### src/rtl/vga_timing_prog.sv
// Programmable VGA/DVI timing generator: live/shadow geometry swapped at frame
// boundaries, pix_en-qualified counters, registered sync/DE and a delayed tap.
module vga_timing_prog #(
  parameter int unsigned H_BITS     = 11,
  parameter int unsigned V_BITS     = 10,
  parameter int unsigned CFG_BITS   = 11,
  parameter int unsigned H_ACTIVE   = 800,
  parameter int unsigned H_FRONT    = 40,
  parameter int unsigned H_SYNC     = 128,
  parameter int unsigned H_BACK     = 88,
  parameter int unsigned V_ACTIVE   = 600,
  parameter int unsigned V_FRONT    = 1,
  parameter int unsigned V_SYNC     = 4,
  parameter int unsigned V_BACK     = 23,
  parameter logic        HSYNC_POL  = 1'b1,
  parameter logic        VSYNC_POL  = 1'b1,
  parameter int unsigned SYNC_DELAY = 2,
  parameter int unsigned FRAME_BITS = 16
) (
  input  logic                  clk,
  input  logic                  reset,
  input  logic                  pix_en,
  input  logic                  cfg_we,
  input  logic [2:0]            cfg_addr,
  input  logic [CFG_BITS-1:0]   cfg_data,
  output logic                  cfg_pending,
  output logic [H_BITS-1:0]     x,
  output logic [V_BITS-1:0]     y,
  output logic                  in_frame,
  output logic                  hsync,
  output logic                  vsync,
  output logic                  line_start,
  output logic                  frame_start,
  output logic                  hsync_d,
  output logic                  vsync_d,
  output logic                  de_d,
  output logic [FRAME_BITS-1:0] frame_cnt
);

  localparam int unsigned HW = H_BITS + 1;
  localparam int unsigned VW = V_BITS + 1;
  localparam logic ACT_RST = (H_ACTIVE != 0) && (V_ACTIVE != 0);

  // Geometry sets, index 0..3 = active/front/sync/back
  logic [3:0][H_BITS-1:0] h_live_q, h_live_d, h_shd_q, h_shd_d;
  logic [3:0][V_BITS-1:0] v_live_q, v_live_d, v_shd_q, v_shd_d;

  logic [H_BITS-1:0]     hc_q, hc_d;
  logic [V_BITS-1:0]     vc_q, vc_d;
  logic                  cfg_pending_q, cfg_pending_d;
  logic [FRAME_BITS-1:0] frame_cnt_q, frame_cnt_d;

  logic [H_BITS-1:0] x_q, x_d;
  logic [V_BITS-1:0] y_q, y_d;
  logic act_q, act_d, hs_q, hs_d, vs_q, vs_d, ls_q, ls_d, fs_q, fs_d;

  logic [HW-1:0] h_total, h_sync_lo, h_sync_hi;
  logic [VW-1:0] v_total, v_sync_lo, v_sync_hi;
  logic          h_wrap, v_wrap, boundary;

  // Counter advance, frame-boundary geometry swap and config port
  always_comb begin
    h_live_d      = h_live_q;
    v_live_d      = v_live_q;
    h_shd_d       = h_shd_q;
    v_shd_d       = v_shd_q;
    hc_d          = hc_q;
    vc_d          = vc_q;
    cfg_pending_d = cfg_pending_q;
    frame_cnt_d   = frame_cnt_q;

    h_total = HW'(h_live_q[0]) + HW'(h_live_q[1]) + HW'(h_live_q[2]) + HW'(h_live_q[3]);
    v_total = VW'(v_live_q[0]) + VW'(v_live_q[1]) + VW'(v_live_q[2]) + VW'(v_live_q[3]);
    h_wrap   = HW'(hc_q) >= (h_total - HW'(1));
    v_wrap   = VW'(vc_q) >= (v_total - VW'(1));
    boundary = pix_en && h_wrap && v_wrap;

    if (pix_en) begin
      if (h_wrap) begin
        hc_d = '0;
        vc_d = v_wrap ? '0 : vc_q + V_BITS'(1);
      end else begin
        hc_d = hc_q + H_BITS'(1);
      end
    end

    // Live set samples shadow before any same-edge write lands
    if (boundary) begin
      h_live_d    = h_shd_q;
      v_live_d    = v_shd_q;
      frame_cnt_d = frame_cnt_q + FRAME_BITS'(1);
    end

    if (cfg_we) begin
      if (cfg_addr[2]) v_shd_d[cfg_addr[1:0]] = V_BITS'(cfg_data);
      else             h_shd_d[cfg_addr[1:0]] = H_BITS'(cfg_data);
    end

    if (boundary)    cfg_pending_d = cfg_we;
    else if (cfg_we) cfg_pending_d = 1'b1;
  end

  // Output decode from next-state position and geometry (zero latency)
  always_comb begin
    h_sync_lo = HW'(h_live_d[0]) + HW'(h_live_d[1]);
    h_sync_hi = h_sync_lo + HW'(h_live_d[2]);
    v_sync_lo = VW'(v_live_d[0]) + VW'(v_live_d[1]);
    v_sync_hi = v_sync_lo + VW'(v_live_d[2]);

    act_d = (hc_d < h_live_d[0]) && (vc_d < v_live_d[0]);
    x_d   = act_d ? hc_d : '0;
    y_d   = act_d ? vc_d : '0;
    hs_d  = ((HW'(hc_d) >= h_sync_lo) && (HW'(hc_d) < h_sync_hi)) ? HSYNC_POL : ~HSYNC_POL;
    vs_d  = ((VW'(vc_d) >= v_sync_lo) && (VW'(vc_d) < v_sync_hi)) ? VSYNC_POL : ~VSYNC_POL;
    ls_d  = (hc_d == '0);
    fs_d  = (hc_d == '0) && (vc_d == '0);
  end

  // State and output registers
  always_ff @(posedge clk or posedge reset) begin
    if (reset) begin
      h_live_q      <= {H_BITS'(H_BACK), H_BITS'(H_SYNC), H_BITS'(H_FRONT), H_BITS'(H_ACTIVE)};
      h_shd_q       <= {H_BITS'(H_BACK), H_BITS'(H_SYNC), H_BITS'(H_FRONT), H_BITS'(H_ACTIVE)};
      v_live_q      <= {V_BITS'(V_BACK), V_BITS'(V_SYNC), V_BITS'(V_FRONT), V_BITS'(V_ACTIVE)};
      v_shd_q       <= {V_BITS'(V_BACK), V_BITS'(V_SYNC), V_BITS'(V_FRONT), V_BITS'(V_ACTIVE)};
      hc_q          <= '0;
      vc_q          <= '0;
      cfg_pending_q <= 1'b0;
      frame_cnt_q   <= '0;
      x_q           <= '0;
      y_q           <= '0;
      act_q         <= ACT_RST;
      hs_q          <= ~HSYNC_POL;
      vs_q          <= ~VSYNC_POL;
      ls_q          <= 1'b1;
      fs_q          <= 1'b1;
    end else begin
      h_live_q      <= h_live_d;
      h_shd_q       <= h_shd_d;
      v_live_q      <= v_live_d;
      v_shd_q       <= v_shd_d;
      hc_q          <= hc_d;
      vc_q          <= vc_d;
      cfg_pending_q <= cfg_pending_d;
      frame_cnt_q   <= frame_cnt_d;
      x_q           <= x_d;
      y_q           <= y_d;
      act_q         <= act_d;
      hs_q          <= hs_d;
      vs_q          <= vs_d;
      ls_q          <= ls_d;
      fs_q          <= fs_d;
    end
  end

  // Delay line of {hsync, vsync, de}, advancing on pix_en steps only
  if (SYNC_DELAY == 0) begin : g_nodly
    assign hsync_d = hs_q;
    assign vsync_d = vs_q;
    assign de_d    = act_q;
  end else begin : g_dly
    logic [SYNC_DELAY-1:0][2:0] dly_q, dly_d;

    // Shift register next state
    always_comb begin
      dly_d = dly_q;
      if (pix_en) begin
        dly_d[0] = {hs_q, vs_q, act_q};
        for (int i = 1; i < SYNC_DELAY; i++) dly_d[i] = dly_q[i-1];
      end
    end

    // Shift register flops, reset to inactive sync and no DE
    always_ff @(posedge clk or posedge reset) begin
      if (reset) dly_q <= {SYNC_DELAY{~HSYNC_POL, ~VSYNC_POL, 1'b0}};
      else       dly_q <= dly_d;
    end

    assign hsync_d = dly_q[SYNC_DELAY-1][2];
    assign vsync_d = dly_q[SYNC_DELAY-1][1];
    assign de_d    = dly_q[SYNC_DELAY-1][0];
  end

  assign cfg_pending = cfg_pending_q;
  assign frame_cnt   = frame_cnt_q;
  assign x           = x_q;
  assign y           = y_q;
  assign in_frame    = act_q;
  assign hsync       = hs_q;
  assign vsync       = vs_q;
  assign line_start  = ls_q;
  assign frame_start = fs_q;

endmodule

### config.mk
export PLATFORM = ihp-sg13g2
export DESIGN_NAME = vga_timing_prog
export DESIGN_NICKNAME = d
export VERILOG_FILES = /design/src/rtl/vga_timing_prog.sv
export SDC_FILE = /design/constraint.sdc
export NUM_CORES = 1
export LEC_CHECK = 0
export ABC_CLOCK_PERIOD_IN_PS = 5770
export BUFFER_PORTS_ARGS = -buffer_cell sg13g2_buf_2
export CORE_ASPECT_RATIO = 1.5
export CORE_MARGIN = 24
export CORE_UTILIZATION = 30
export CTS_CLUSTER_SIZE = 5
export DETAILED_ROUTE_END_ITERATION = 8
export MAX_ROUTING_LAYER = Metal4
export PLACE_DENSITY = 0.45
export SKIP_CTS_REPAIR_TIMING = 1
export SYNTH_ARGS = -nofsm -noshare
export SYNTH_HDL_FRONTEND = slang
export SYNTH_SLANG_ARGS = --single-unit
### constraint.sdc
create_clock -name clk -period 5.77 [get_ports clk]
set_clock_uncertainty 0.2 [all_clocks]
set_input_delay 0.577 -clock clk [delete_from_list [all_inputs] [get_ports clk]]
set_output_delay 0.577 -clock clk [all_outputs]
set_load 0.01 [all_outputs]
# Word level (Yosys, flattened, before mapping)
# Index checks and enable logic that the tools add are counted.
[op_classes] muxes=19 bitwise=1 order_cmp=10 n_reduce_logical=12 addsub=15
[op_table] operator="10-bit 2-to-1 mux" n=5
[op_table] operator="44-bit bitwise mux" n=1
[op_table] operator="11-bit 2-to-1 mux" n=4
[op_table] operator="40-bit bitwise mux" n=1
[op_table] operator="12-bit by 11-bit adder with 12-bit output" n=3
[op_table] operator="11-bit by 10-bit adder with 11-bit output" n=3
[op_table] operator="33-bit 2-to-1 mux" n=1
[op_table] operator="30-bit 2-to-1 mux" n=1
[op_table] operator="11-bit by 11-bit adder with 12-bit output" n=2
[op_table] operator="11-bit by 12-bit greater-or-equal comparator with 1-bit output" n=2
[op_table] operator="10-bit by 10-bit adder with 11-bit output" n=2
[op_table] operator="11-bit demux with 2-bit select" n=1
[op_table] operator="10-bit by 11-bit greater-or-equal comparator with 1-bit output" n=2
[op_table] operator="10-bit demux with 2-bit select" n=1
[op_table] operator="16-bit by 1-bit adder with 16-bit output, second input constant" n=1
[op_table] operator="11-bit by 12-bit < comparator with 1-bit output" n=1
[op_table] operator="12-bit by 1-bit subtractor with 12-bit output, second input constant" n=1
[op_table] operator="11-bit by 1-bit adder with 11-bit output, second input constant" n=1
[op_table] operator="11-bit zero test" n=1
[op_table] operator="10-bit by 11-bit < comparator with 1-bit output" n=1
[op_table] operator="11-bit < comparator" n=1
[op_table] operator="11-bit by 1-bit subtractor with 11-bit output, second input constant" n=1
[op_table] operator="10-bit by 1-bit adder with 10-bit output, second input constant" n=1
[op_table] operator="10-bit zero test" n=1
[op_table] operator="other kinds (8)" n=18
[totals] regBits=238 out_inout_bits=46

# Depth between registers and ports, before layout
# Gate-level depths: netlist of run 1.
[logic_depth] ltp_word=13 depth_mapped=40 ltp_nobuf=26

# Worst setup path after synthesis of run 1
# OpenSTA, ideal clock, no wires.
[synth_timing] path_type="reg-to-reg" start="reg h_live_q[0] (netlist name)" end="reg hs_q, in the netlist hsync" required_time_ns=5.432 t_arrival_ns=4.163 stages_incl_launch_ff=38 setup_slack_ns=1.268 period_less_slack_ns=4.502 cell_sequence="dfrbpq_1 buf_4 or3_1 buf_2 a21o_1 buf_1 and2_1 a221oi_1 o21ai_1 buf_2 and2_1 buf_4 a221oi_1 buf_4 xnor2_1 a221oi_1 a221oi_1 a221oi_1 (+2 left out) nand2b_2 buf_8 buf_8 a21o_1 nand4_1 buf_4 a21oi_2 buf_4 mux2_1 or4_1 buf_2 xnor2_1 xnor2_1 nor4_1 a21oi_1 nor3_2 a21oi_1 a221oi_1"
[synth_between] elab_chain_cells=13
[synth_rtl] item="start: declaration" line_no="45" rtl="logic [3:0][H_BITS-1:0] h_live_q, h_live_d, h_shd_q, h_shd_d;"
[synth_rtl] item="start signal: assignment" line_no="122" rtl="h_live_q <= {H_BITS'(H_BACK), H_BITS'(H_SYNC), H_BITS'(H_FRONT), H_BITS'(H_ACTIVE)};"
[synth_rtl] item="start signal: assignment" line_no="138" rtl="h_live_q <= h_live_d;"
[synth_rtl] item="11-bit by 11-bit adder with 12-bit output" line_no="72" rtl="h_total = HW'(h_live_q[0]) + HW'(h_live_q[1]) + HW'(h_live_q[2]) + HW'(h_live_q[3]);"
[synth_rtl] item="12-bit by 11-bit adder with 12-bit output (2 in series)" line_no="72"
[synth_rtl] item="12-bit by 1-bit subtractor with 12-bit output" line_no="74" rtl="h_wrap = HW'(hc_q) >= (h_total - HW'(1));"
[synth_rtl] item="11-bit by 12-bit greater-or-equal comparator with 1-bit output" line_no="74"
[synth_rtl] item="1-bit logical AND (2 in series)" line_no="76" rtl="boundary = pix_en && h_wrap && v_wrap;"
[synth_rtl] item="33-bit 2-to-1 mux" line_no="88" rtl="if (boundary) begin"
[synth_rtl] item="11-bit by 11-bit adder with 12-bit output" line_no="105" rtl="h_sync_lo = HW'(h_live_d[0]) + HW'(h_live_d[1]);"
[synth_rtl] item="12-bit by 11-bit adder with 12-bit output" line_no="106" rtl="h_sync_hi = h_sync_lo + HW'(h_live_d[2]);"
[synth_rtl] item="11-bit by 12-bit < comparator with 1-bit output" line_no="113" rtl="hs_d = ((HW'(hc_d) >= h_sync_lo) && (HW'(hc_d) < h_sync_hi)) ? HSYNC_POL : ~HSYNC_POL;"
[synth_rtl] item="1-bit logical AND (*)" line_no="113"
[synth_rtl] item="1-bit 2-to-1 mux (*)" line_no="113"
[synth_rtl] item="net hs_d" line_no="55" rtl="logic act_q, act_d, hs_q, hs_d, vs_q, vs_d, ls_q, ls_d, fs_q, fs_d;"
[synth_rtl] item="end signal: assignment" line_no="133" rtl="hs_q <= ~HSYNC_POL;"
[synth_rtl] item="end signal: assignment" line_no="149" rtl="hs_q <= hs_d;"
[synth_rtl] item="end: declaration" line_no="55"
# The timed path passes the listed nets; every way through them passes the cells marked *.
# A chain may end at the register's enable or synchronous reset.

# Final worst setup path of run 1
# Ends and elaborated chain as after synthesis.

==> impl_metrics.csv, run 1 <==
group,metric,value,unit
status,status,"finished, final reports clean",
global_route,grt_pass1_wl,114000,microns
cts,clkSinkCount,238,
critical_path,critical_path_class,"reg2reg",
critical_path,r2r-start,"h_live_q[0]",
placement,portBuffers,63,
cts,cts-buffers-inserted,57,
power_and_ir_drop,power.share.clock,39.3,%
placement,gp_congestion,0.611,
timing,fmaxAchievable,184,MHz
critical_path,cp_max_fo,8,
timing,hold_viol_final,0,
logic_synthesis,synth_cell_type_count,36,
timing,drv_fanout,0,
cts,clockBufferDepth,3,
floorplan,dieArea,0.144,sq mm
logic_synthesis,yosysTopAreaCell,"dfrbpq_1",
floorplan,n_tap_cell,0,
critical_path,crit_slowest_cell,"a221oi_1",
floorplan,start_util,30.3,%
logic_synthesis,ys_seq_area_share,35.6,%
power_and_ir_drop,seq_power_share,48.7,%
detailed_routing,drtIter0Drc,944,
logic_synthesis,yosysMostFrequentCell,"dfrbpq_1",
logic_synthesis,synth_area_leaders,"dfrbpq_1, mux2_1, xnor2_1",
finish,n_antenna_cell,0,
logic_synthesis,synth_top_area_share,35.6,%
detailed_routing,viasPerCell,6.91,
global_route,grt_pass1_vias,15500,
global_route,grt_max_degree,9,
cts,cts_htree_levels,3,
global_route,gr-total-overflow,0,
detailed_routing,via_count,16000,
placement,dp_hpwl,61300,microns
power_and_ir_drop,cellPowerDensity,150,mW/mm^2
timing,post-route-period-util,94.1,%
critical_path,reg2reg_setup_slack,0.34,ns
critical_path,endpoint,"hsync",
timing,report.final.slew_viol_count,0,
logic_synthesis,synthCells,2284,
logic_synthesis,syn_area,0.0327,sq mm
logic_synthesis,ys_top_cells_by_count,"dfrbpq_1, buf_1, nand2_1, o21ai_1, nor2_1",
cts,cts_tree,"built",
detailed_routing,postRouteAntennaNets,0,
detailed_routing,wl_per_cell,32.9,microns
floorplan,ios,64,
logic_synthesis,syn_area_per_cell,14.3,sq um
finish,drive_gt1_share,8.62,%
global_route,antenna_found_initial,0,
floorplan,die_w,318,microns
placement,dp_cells,2225,
timing,tightest_slew,0.692,ns
critical_path,startpoint_type,"flip-flop",
detailed_routing,drc,0,
floorplan,core,0.108,sq mm
critical_path,cp.arrival,5.37,ns
critical_path,crit_top_cell,"a221oi_1",
run,max_cap_viol_count,0,
hold_path,holdCritPathClass,"reg2reg",
power_and_ir_drop,switchingPower,1.09,mW
critical_path,end_kind,"flip-flop",
critical_path,required,5.72,ns
finish,final_cells,2319,
floorplan,die_h,452,microns
timing,period_minus_slack,5.43,ns
finish,fill_cells,7147,
detailed_routing,routed_wirelength,76300,microns
finish,area_delta_synth_final,6.86,%
logic_synthesis,ys_ff_latch,238,
timing,setup_violations,0,
cts,clk_latency,0.29,ns
cts,root_buffer,"buf_16",
finish,nNetsFinal,2338,
global_route,grt.total_usage,9.42,%
cts,clkTransAtPathRegs,0.02,ns
power_and_ir_drop,peakVddDrop,4280,uV
detailed_routing,firstDrtPassIters,5,
critical_path,critPathMaxStageDelay,0.30,ns
logic_synthesis,yosys_most_used_dff,"dfrbpq_1",
timing,relSlewSlack,72.4,%
critical_path,reg2reg_to,"hsync",
critical_path,ff2ff_path_depth,31,
floorplan,num_rows,106,
power_and_ir_drop,p_sw_share,20.8,%
power_and_ir_drop,p_leak,4740,nW
timing,hold-worst-slack,0.0758,ns
power_and_ir_drop,intPower,4.16,mW
logic_synthesis,yosys_warnings,1,
critical_path,crit_path_start,"h_live_q[0]",
logic_synthesis,synthesis.nets,2302,
power_and_ir_drop,combPwrFrac,12.0,%
==> per-stage QoR <==
step	instance area, sq um	setup TNS (ns)	total power, mW	util, %	setup slack [ns]
finish	35000	0	5.25	32.4	0.343
global route	35000	-0.0839	5.45	32.4	-0.0277
CTS	34600	-6.73	5.28	32.1	-0.349
detailed placement	32000	-7.06	3.21	29.7	-0.337
global placement	32000	-7.64	3.21	29.6	-0.360
floorplan	32700	0	3.03	-	0.760
==> critical path, delay by kind of cell (launching register included) <==
kind | cells | cell delay, ns
and+or+nand+nor | 9 | 1.54
buffers and inverters | 6 | 0.84
DFF | 1 | 0.23
AOI/OAI and AO/OA | 13 | 2.05
xor gates and xnor gates | 3 | 0.43
==> final cells by class <==
| cell class | instances | area [sq um] | area share, % |
|---|---|---|---|
| Sequential cell | 238 | 11700 | 33.4 |
| Inverter | 101 | 552 | 1.58 |
| Clock buffer | 57 | 2590 | 7.40 |
| Multi-Input combinational cell | 1644 | 17800 | 50.9 |
| Clock inverter | 1 | 7.26 | 0.0208 |
| Timing Repair Buffer | 278 | 2350 | 6.73 |
==> routing by layer <==
layer | part of all wire [%] | wire length [microns] | track usage, % | vias up
Metal1 | - | - | - | 8015
Metal2 | 59 | 44700 | 19.2 | 7551
Metal3 | 37 | 28200 | 8.95 | 463
Metal4 | 4.5 | 3460 | 0.263 | 0
Metal5 | 0 | 0 | - | -
==> cell usage in the layout (no fill, tap or decap), types with 4 or more instances in the layout <==
cell      count
a21o_1       53
a21oi_1     149
a21oi_2      12
a221oi_1     67
a22oi_1      43
and2_1       44
and3_1       17
and4_1       14
buf_1       172
buf_16       58
buf_2        94
buf_4         6
buf_8         5
dfrbpq_1    232
dfrbpq_2      6
inv_1       100
mux2_1      142
nand2_1     197
nand2b_1     43
nand3_1      84
nand3b_1      9
nand4_1      29
nor2_1      163
nor2b_1      28
nor3_1       72
nor4_1       15
nor4_2        4
o21ai_1     196
or2_1        26
or3_1        15
xnor2_1     149
xor2_1       57
==> flip-flops by register name, summed over array words and instances (netlist names) <==
| register | count |
|---|---|
| h_live_q | 44 |
| h_shd_q | 44 |
| v_live_q | 40 |
| v_shd_q | 40 |
| frame_cnt | 16 |
| hc_q | 11 |
| x | 11 |
| vc_q | 10 |
| y | 10 |
| g_dly.dly_q | 3 |
| cfg_pending | 1 |
| de_d | 1 |
| frame_start | 1 |
| hsync | 1 |
| hsync_d | 1 |
| in_frame | 1 |
| line_start | 1 |
| vsync | 1 |
| vsync_d | 1 |
==> cell families after synthesis <==
group / synth area share [%]
xor gates and xnor gates: 9.14
AOI/OAI and AO/OA: 16.6
buffers and inverters: 10.0
and+or+nand+nor: 20.7
DFF: 35.6
muxes: 7.88
==> power by group through the flow <==
stage	logic, mW	registers (mW)	clock network [mW]
2_1_floorplan	0.485	2.55	0
3_3_place_gp	0.632	2.57	0
3_5_place_dp	0.637	2.58	0
4_1_cts	0.640	2.56	2.08
5_1_grt	0.710	2.58	2.15
6_report	0.633	2.56	2.06
==> worst min-delay path by stage <==
stage | start | end | slack [ns] | cells past startpoint
after floorplan | in_frame | g_dly.dly_q[0] | 0.05 | 1
after global placement | frame_cnt[15] | frame_cnt[15] | 0.07 | 1
after detailed placement | frame_cnt[15] | frame_cnt[15] | 0.07 | 1
after CTS | frame_cnt[15] | frame_cnt[15] | 0.08 | 1
after global routing | in_frame | g_dly.dly_q[0] | 0.08 | 1
final | frame_cnt[15] | frame_cnt[15] | 0.08 | 1
No activity file was read; power rests on OpenSTA's default activity.
==> inputs of run 2 (changes only) <==
Settings changed: PLACE_DENSITY 0.45 to 0.52.
==> run 2 against run 1 <==
Effect of this change:
- clock power is essentially flat
- combinational power is essentially flat
- cell count grew 1.3%
- via count grew 0.76%
- non-clock buffer count grew 31
- first-iteration DRC count grew 16%
- worst hold slack lost 0.0068 ns
- sequential share of layout area shrank 0.22 points
- largest cell class unchanged
- highest routed layer unchanged
==> impl_metrics.csv, run 2 (synthesis gave the netlist of run 1 again) <==
group,metric,value,unit
finish,utilization,32.6,%
floorplan,start_util,30.3,%
detailed_routing,firstDrtPassIters,5,
detailed_routing,routed_wirelength,73400,microns
timing,drv_fanout,0,
timing,fmaxAchievable,185,MHz
floorplan,die_h,452,microns
critical_path,crit_slowest_cell,"dfrbpq_1",
timing,report.final.slew_viol_count,0,
global_route,grt_pass1_wl,110000,microns
finish,layout_common_cells,"dfrbpq_1, buf_1, nand2_1",
timing,period_minus_slack,5.40,ns
finish,drive_gt1_share,7.91,%
power_and_ir_drop,combPwrFrac,12.1,%
cts,cts_htree_levels,3,
timing,setup_violations,0,
floorplan,dieArea,0.144,sq mm
power_and_ir_drop,finalPower,5.25,mW
critical_path,critical_path_class,"reg2reg",
power_and_ir_drop,p_sw_share,20.7,%
cts,root_buffer,"buf_16",
hold_path,holdCritPathClass,"reg2reg",
finish,layout_commonest_cell,"dfrbpq_1",
placement,dp_hpwl,59100,microns
cts,cts-buffers-inserted,57,
power_and_ir_drop,seq_power_share,48.8,%
floorplan,n_tap_cell,0,
status,status,"finished, final reports clean",
placement,portBuffers,63,
cts,clockBufferDepth,3,
floorplan,core,0.108,sq mm
timing,relSlewSlack,84.3,%
critical_path,cp_max_fo,8,
finish,multiInputGateArea,0.0178,sq mm
critical_path,required,5.73,ns
placement,gp_congestion,0.582,
critical_path,cp.arrival,5.36,ns
power_and_ir_drop,p_leak,4730,nW
finish,area_delta_synth_final,7.46,%
timing,tightest_slew,0.394,ns
cts,clkSinkCount,238,
power_and_ir_drop,intPower,4.16,mW
placement,dpl_cell_area,0.0323,sq mm
floorplan,ios,64,
power_and_ir_drop,switchingPower,1.09,mW
timing,hold-worst-slack,0.0690,ns
run,max_cap_viol_count,0,
global_route,antenna_found_initial,0,
finish,finalInstanceArea,0.0352,sq mm
timing,post-route-period-util,93.6,%
finish,reg_top3,"h_live_q (44), h_shd_q (44)",
timing,hold_viol_final,0,
finish,fill_cells,7125,
detailed_routing,via_count,16200,
cts,clk_latency,0.28,ns
detailed_routing,drc,0,
detailed_routing,wl_per_cell,31.2,microns
floorplan,die_w,318,microns
critical_path,critPathMaxStageDelay,0.26,ns
finish,ff_latch_area,0.0117,sq mm
global_route,grt_max_degree,9,
finish,n_antenna_cell,0,
critical_path,end_kind,"flip-flop",
detailed_routing,postRouteAntennaNets,0,
power_and_ir_drop,power.share.clock,39.2,%
power_and_ir_drop,peakVddDrop,4490,uV
critical_path,startpoint_type,"flip-flop",
finish,nNetsFinal,2369,
cts,clkTransAtPathRegs,0.02,ns
power_and_ir_drop,cellPowerDensity,149,mW/mm^2
global_route,gr-total-overflow,0,
global_route,grt_pass1_vias,15200,
detailed_routing,viasPerCell,6.87,
detailed_routing,drtIter0Drc,1097,
critical_path,crit_top_cell,"a221oi_1",
global_route,grt.total_usage,9.03,%
cts,cts_tree,"built",
floorplan,num_rows,106,
-- run 2: changes by cell type in the layout (fill, tap and decap cells not counted), moves of 2 or more --
| cell | delta |
|---|---|
| buf_1 | +33 |
| dfrbpq_1 | +6 |
| dfrbpq_2 | -6 |
| buf_2 | -2 |
| nor2_1 | +2 |
| nor2_2 | -2 |
| nor2b_1 | +2 |
| nor2b_2 | -2 |
-- run 2: path summary, 6_finish.rpt --
check                            endpoint  slack (ns)  depth (start not counted)          from
max                                 vsync        0.37                         34  h_live_q[12]
min                        g_dly.dly_q[0]        0.07                          1      in_frame
max reg2reg                         vsync        0.37                         34  h_live_q[12]
min reg2reg                g_dly.dly_q[0]        0.07                          1      in_frame
max in group asynchronous     v_live_q[8]        3.59                          7         reset
min in group asynchronous    v_live_q[20]        0.53                          2         reset
-- run 2: stage by stage --
step	cells	setup TNS [ns]	worst slack, ns
2_1_floorplan	2284	0	0.760
3_3_place_gp	2262	0	0.0969
3_5_place_dp	2262	-0.0418	-0.0418
4_1_cts	2320	-0.0651	-0.0651
5_1_grt	2350	-0.0166	-0.0166
6_report	2350	0	0.368
-- run 2: layout make-up --
type / instances / share of cell area, %
clock buffer: 57 / 7.35
clock inverter: 1 / 0.0206
timing repair buffer: 309 / 7.34
sequential: 238 / 33.2
multi-input combinational: 1644 / 50.6
inverter: 101 / 1.56
-- run 2: routing by layer --
metal | share of wire, % | routed length (microns) | global-route usage [%] | vias up
Metal1 | - | - | - | 8071
Metal5 | 0 | 0 | - | -
Metal3 | 36 | 26100 | 8.21 | 562
Metal4 | 4.9 | 3570 | 0.204 | 0
Metal2 | 60 | 43700 | 18.9 | 7518
-- run 2: power by group through the flow --
stage	combinational, mW	clock, mW	sequential [mW]
6_report	0.634	2.05	2.56
5_1_grt	0.708	2.14	2.58
4_1_cts	0.640	2.07	2.56
3_5_place_dp	0.638	0	2.57
3_3_place_gp	0.627	0	2.57
2_1_floorplan	0.485	0	2.55
-- run 2: worst max-delay path: cells and delay by family, from the launching register on --
family | cells | cell delay [ns]
multiplexers | 1 | 0.13
AO/OA/AOI/OAI | 13 | 1.77
buffers and inverters | 9 | 1.29
XOR/XNOR | 1 | 0.23
flip-flops | 1 | 0.26
AND/OR/NAND/NOR | 10 | 1.40
==> inputs of run 3 (changes only) <==
Settings changed: CELL_PAD_IN_SITES_DETAIL_PLACEMENT set to 1, CELL_PAD_IN_SITES_GLOBAL_PLACEMENT set to 1, PLACE_DENSITY 0.52 to 0.61.
==> run 3 against run 2 <==
Effect of this change:
- sequential share of layout area decreased by 0.47 points
- worst hold slack improved by 0.013 ns
- core utilization increased by 0.49 points
- largest cell class unchanged
- combinational power about the same
- critical endpoint unchanged
- register-to-register slack got worse by 0.05 ns
- largest power group unchanged
==> impl_metrics.csv, run 3 (synthesis gave the netlist of run 1 again) <==
group,metric,value,unit
floorplan,num_rows,106,
timing,post-route-period-util,94.5,%
finish,area_delta_synth_final,9.06,%
detailed_routing,via_count,16500,
finish,reg_top3,"h_live_q (44), h_shd_q (44)",
detailed_routing,routed_wirelength,80800,microns
cts,clk_latency,0.28,ns
cts,cts-buffers-inserted,57,
critical_path,reg2reg_setup_slack,0.32,ns
timing,rsz0062_at_grt,"true",
power_and_ir_drop,finalPower,5.26,mW
detailed_routing,drtIter0Drc,903,
cts,clkSinkCount,238,
critical_path,startpoint_type,"flip-flop",
placement,dp_cells,2268,
detailed_routing,drc,0,
detailed_routing,postRouteAntennaNets,0,
critical_path,cp_max_fo,5,
finish,nNetsFinal,2428,
finish,ff_latch_area,0.0117,sq mm
finish,fill_cells,7787,
finish,drive_gt1_share,8.88,%
global_route,gr-total-overflow,0,
placement,gp_congestion,0.594,
critical_path,end_kind,"flip-flop",
detailed_routing,wl_metal4,3510,microns
finish,layout_commonest_cell,"buf_1",
hold_path,holdCritPathClass,"reg2reg",
floorplan,start_util,30.3,%
cts,root_buffer,"buf_16",
cts,cts_tree,"built",
timing,worst_slack,0.319,ns
floorplan,ios,64,
critical_path,cp.arrival,5.41,ns
detailed_routing,wl_metal3,28400,microns
power_and_ir_drop,peakVddDrop,4850,uV
floorplan,die_h,452,microns
run,max_cap_viol_count,0,
detailed_routing,viasPerCell,6.86,
critical_path,critPathMaxStageDelay,0.23,ns
cts,clkTransAtPathRegs,0.02,ns
timing,relSlewSlack,57.9,%
status,status,"finished, final reports clean",
timing,report.final.slew_viol_count,0,
cts,cts_htree_levels,3,
placement,portBuffers,63,
finish,n_antenna_cell,0,
global_route,antenna_found_initial,0,
floorplan,die_w,318,microns
placement,place_ws,-0.231,ns
floorplan,n_tap_cell,0,
cts,clockBufferDepth,3,
finish,utilization,33.1,%
power_and_ir_drop,cellPowerDensity,148,mW/mm^2
timing,hold_viol_final,0,
placement,dp_hpwl,64100,microns
global_route,grt_pass1_vias,16200,
floorplan,core,0.108,sq mm
finish,multiInputGateArea,0.0178,sq mm
detailed_routing,wl_per_cell,33.5,microns
global_route,grt.total_usage,9.75,%
critical_path,critical_path_class,"reg2reg",
critical_path,crit_top_cell,"buf_1",
timing,fmaxAchievable,183,MHz
timing,period_minus_slack,5.45,ns
detailed_routing,drt-metal2-wl,48900,microns
timing,setup_violations,0,
detailed_routing,firstDrtPassIters,5,
timing,tightest_slew,1.06,ns
finish,layout_common_cells,"buf_1, dfrbpq_1, nand2_1",
global_route,grt_max_degree,9,
global_route,grt_pass1_wl,119000,microns
power_and_ir_drop,p_leak,4490,nW
timing,hold-worst-slack,0.0822,ns
critical_path,crit_slowest_cell,"dfrbpq_1",
critical_path,required,5.73,ns
finish,final_cells,2409,
timing,drv_fanout,0,
floorplan,dieArea,0.144,sq mm
-- run 3: changes by cell type in the layout (fill, tap and decap cells not counted), sizes merged --
cell  change
buf      +59
-- run 3: worst max-delay path: cells and delay by family, from the launching register on --
kind,cells,cell delay (ns)
buf+inv,39,2.99
compound gates,7,0.93
simple gates,3,0.39
flops,1,0.23
xor+xnor,4,0.56
-- run 3: path summary, 6_finish.rpt --
kind | start | cells past startpoint | to
hold reg to reg | in_frame | 1 | g_dly.dly_q[0]
setup reg to reg | v_live_q[13] | 53 | vsync
max in group asynchronous | reset | 6 | y[6]
hold / removal | in_frame | 1 | g_dly.dly_q[0]
min in group asynchronous | reset | 2 | v_live_q[35]
setup / recovery | v_live_q[13] | 53 | vsync
-- run 3: stage by stage --
step                cell area (sq um)  TNS, ns
global placement                32400    -2.12
floorplan                       32700        0
CTS                             35000    -4.24
global route                    35700   -0.984
detailed placement              32400    -3.55
finish                          35700        0
-- run 3: layer usage --
metal / track usage [%] / vias to the layer above / share of wire (%)
Metal2: 20.4 / 7891 / 61
Metal3: 8.70 / 438 / 35
Metal4: 0.378 / 0 / 4.3
Metal1: - / 8195 / -
Metal5: - / - / 0
-- run 3: final cells by class --
class	instances	share of cell area [%]
inverters	101	1.55
multi-input cells	1644	49.9
repair buffers	368	8.58
clock inverters	1	0.0203
flip-flops and latches	238	32.7
clock buffers	57	7.25
-- run 3: power by group --
group,switching (mW),internal (mW)
registers,0.102,2.46
logic,0.376,0.259
clock network,0.631,1.43
total,1.11,4.15
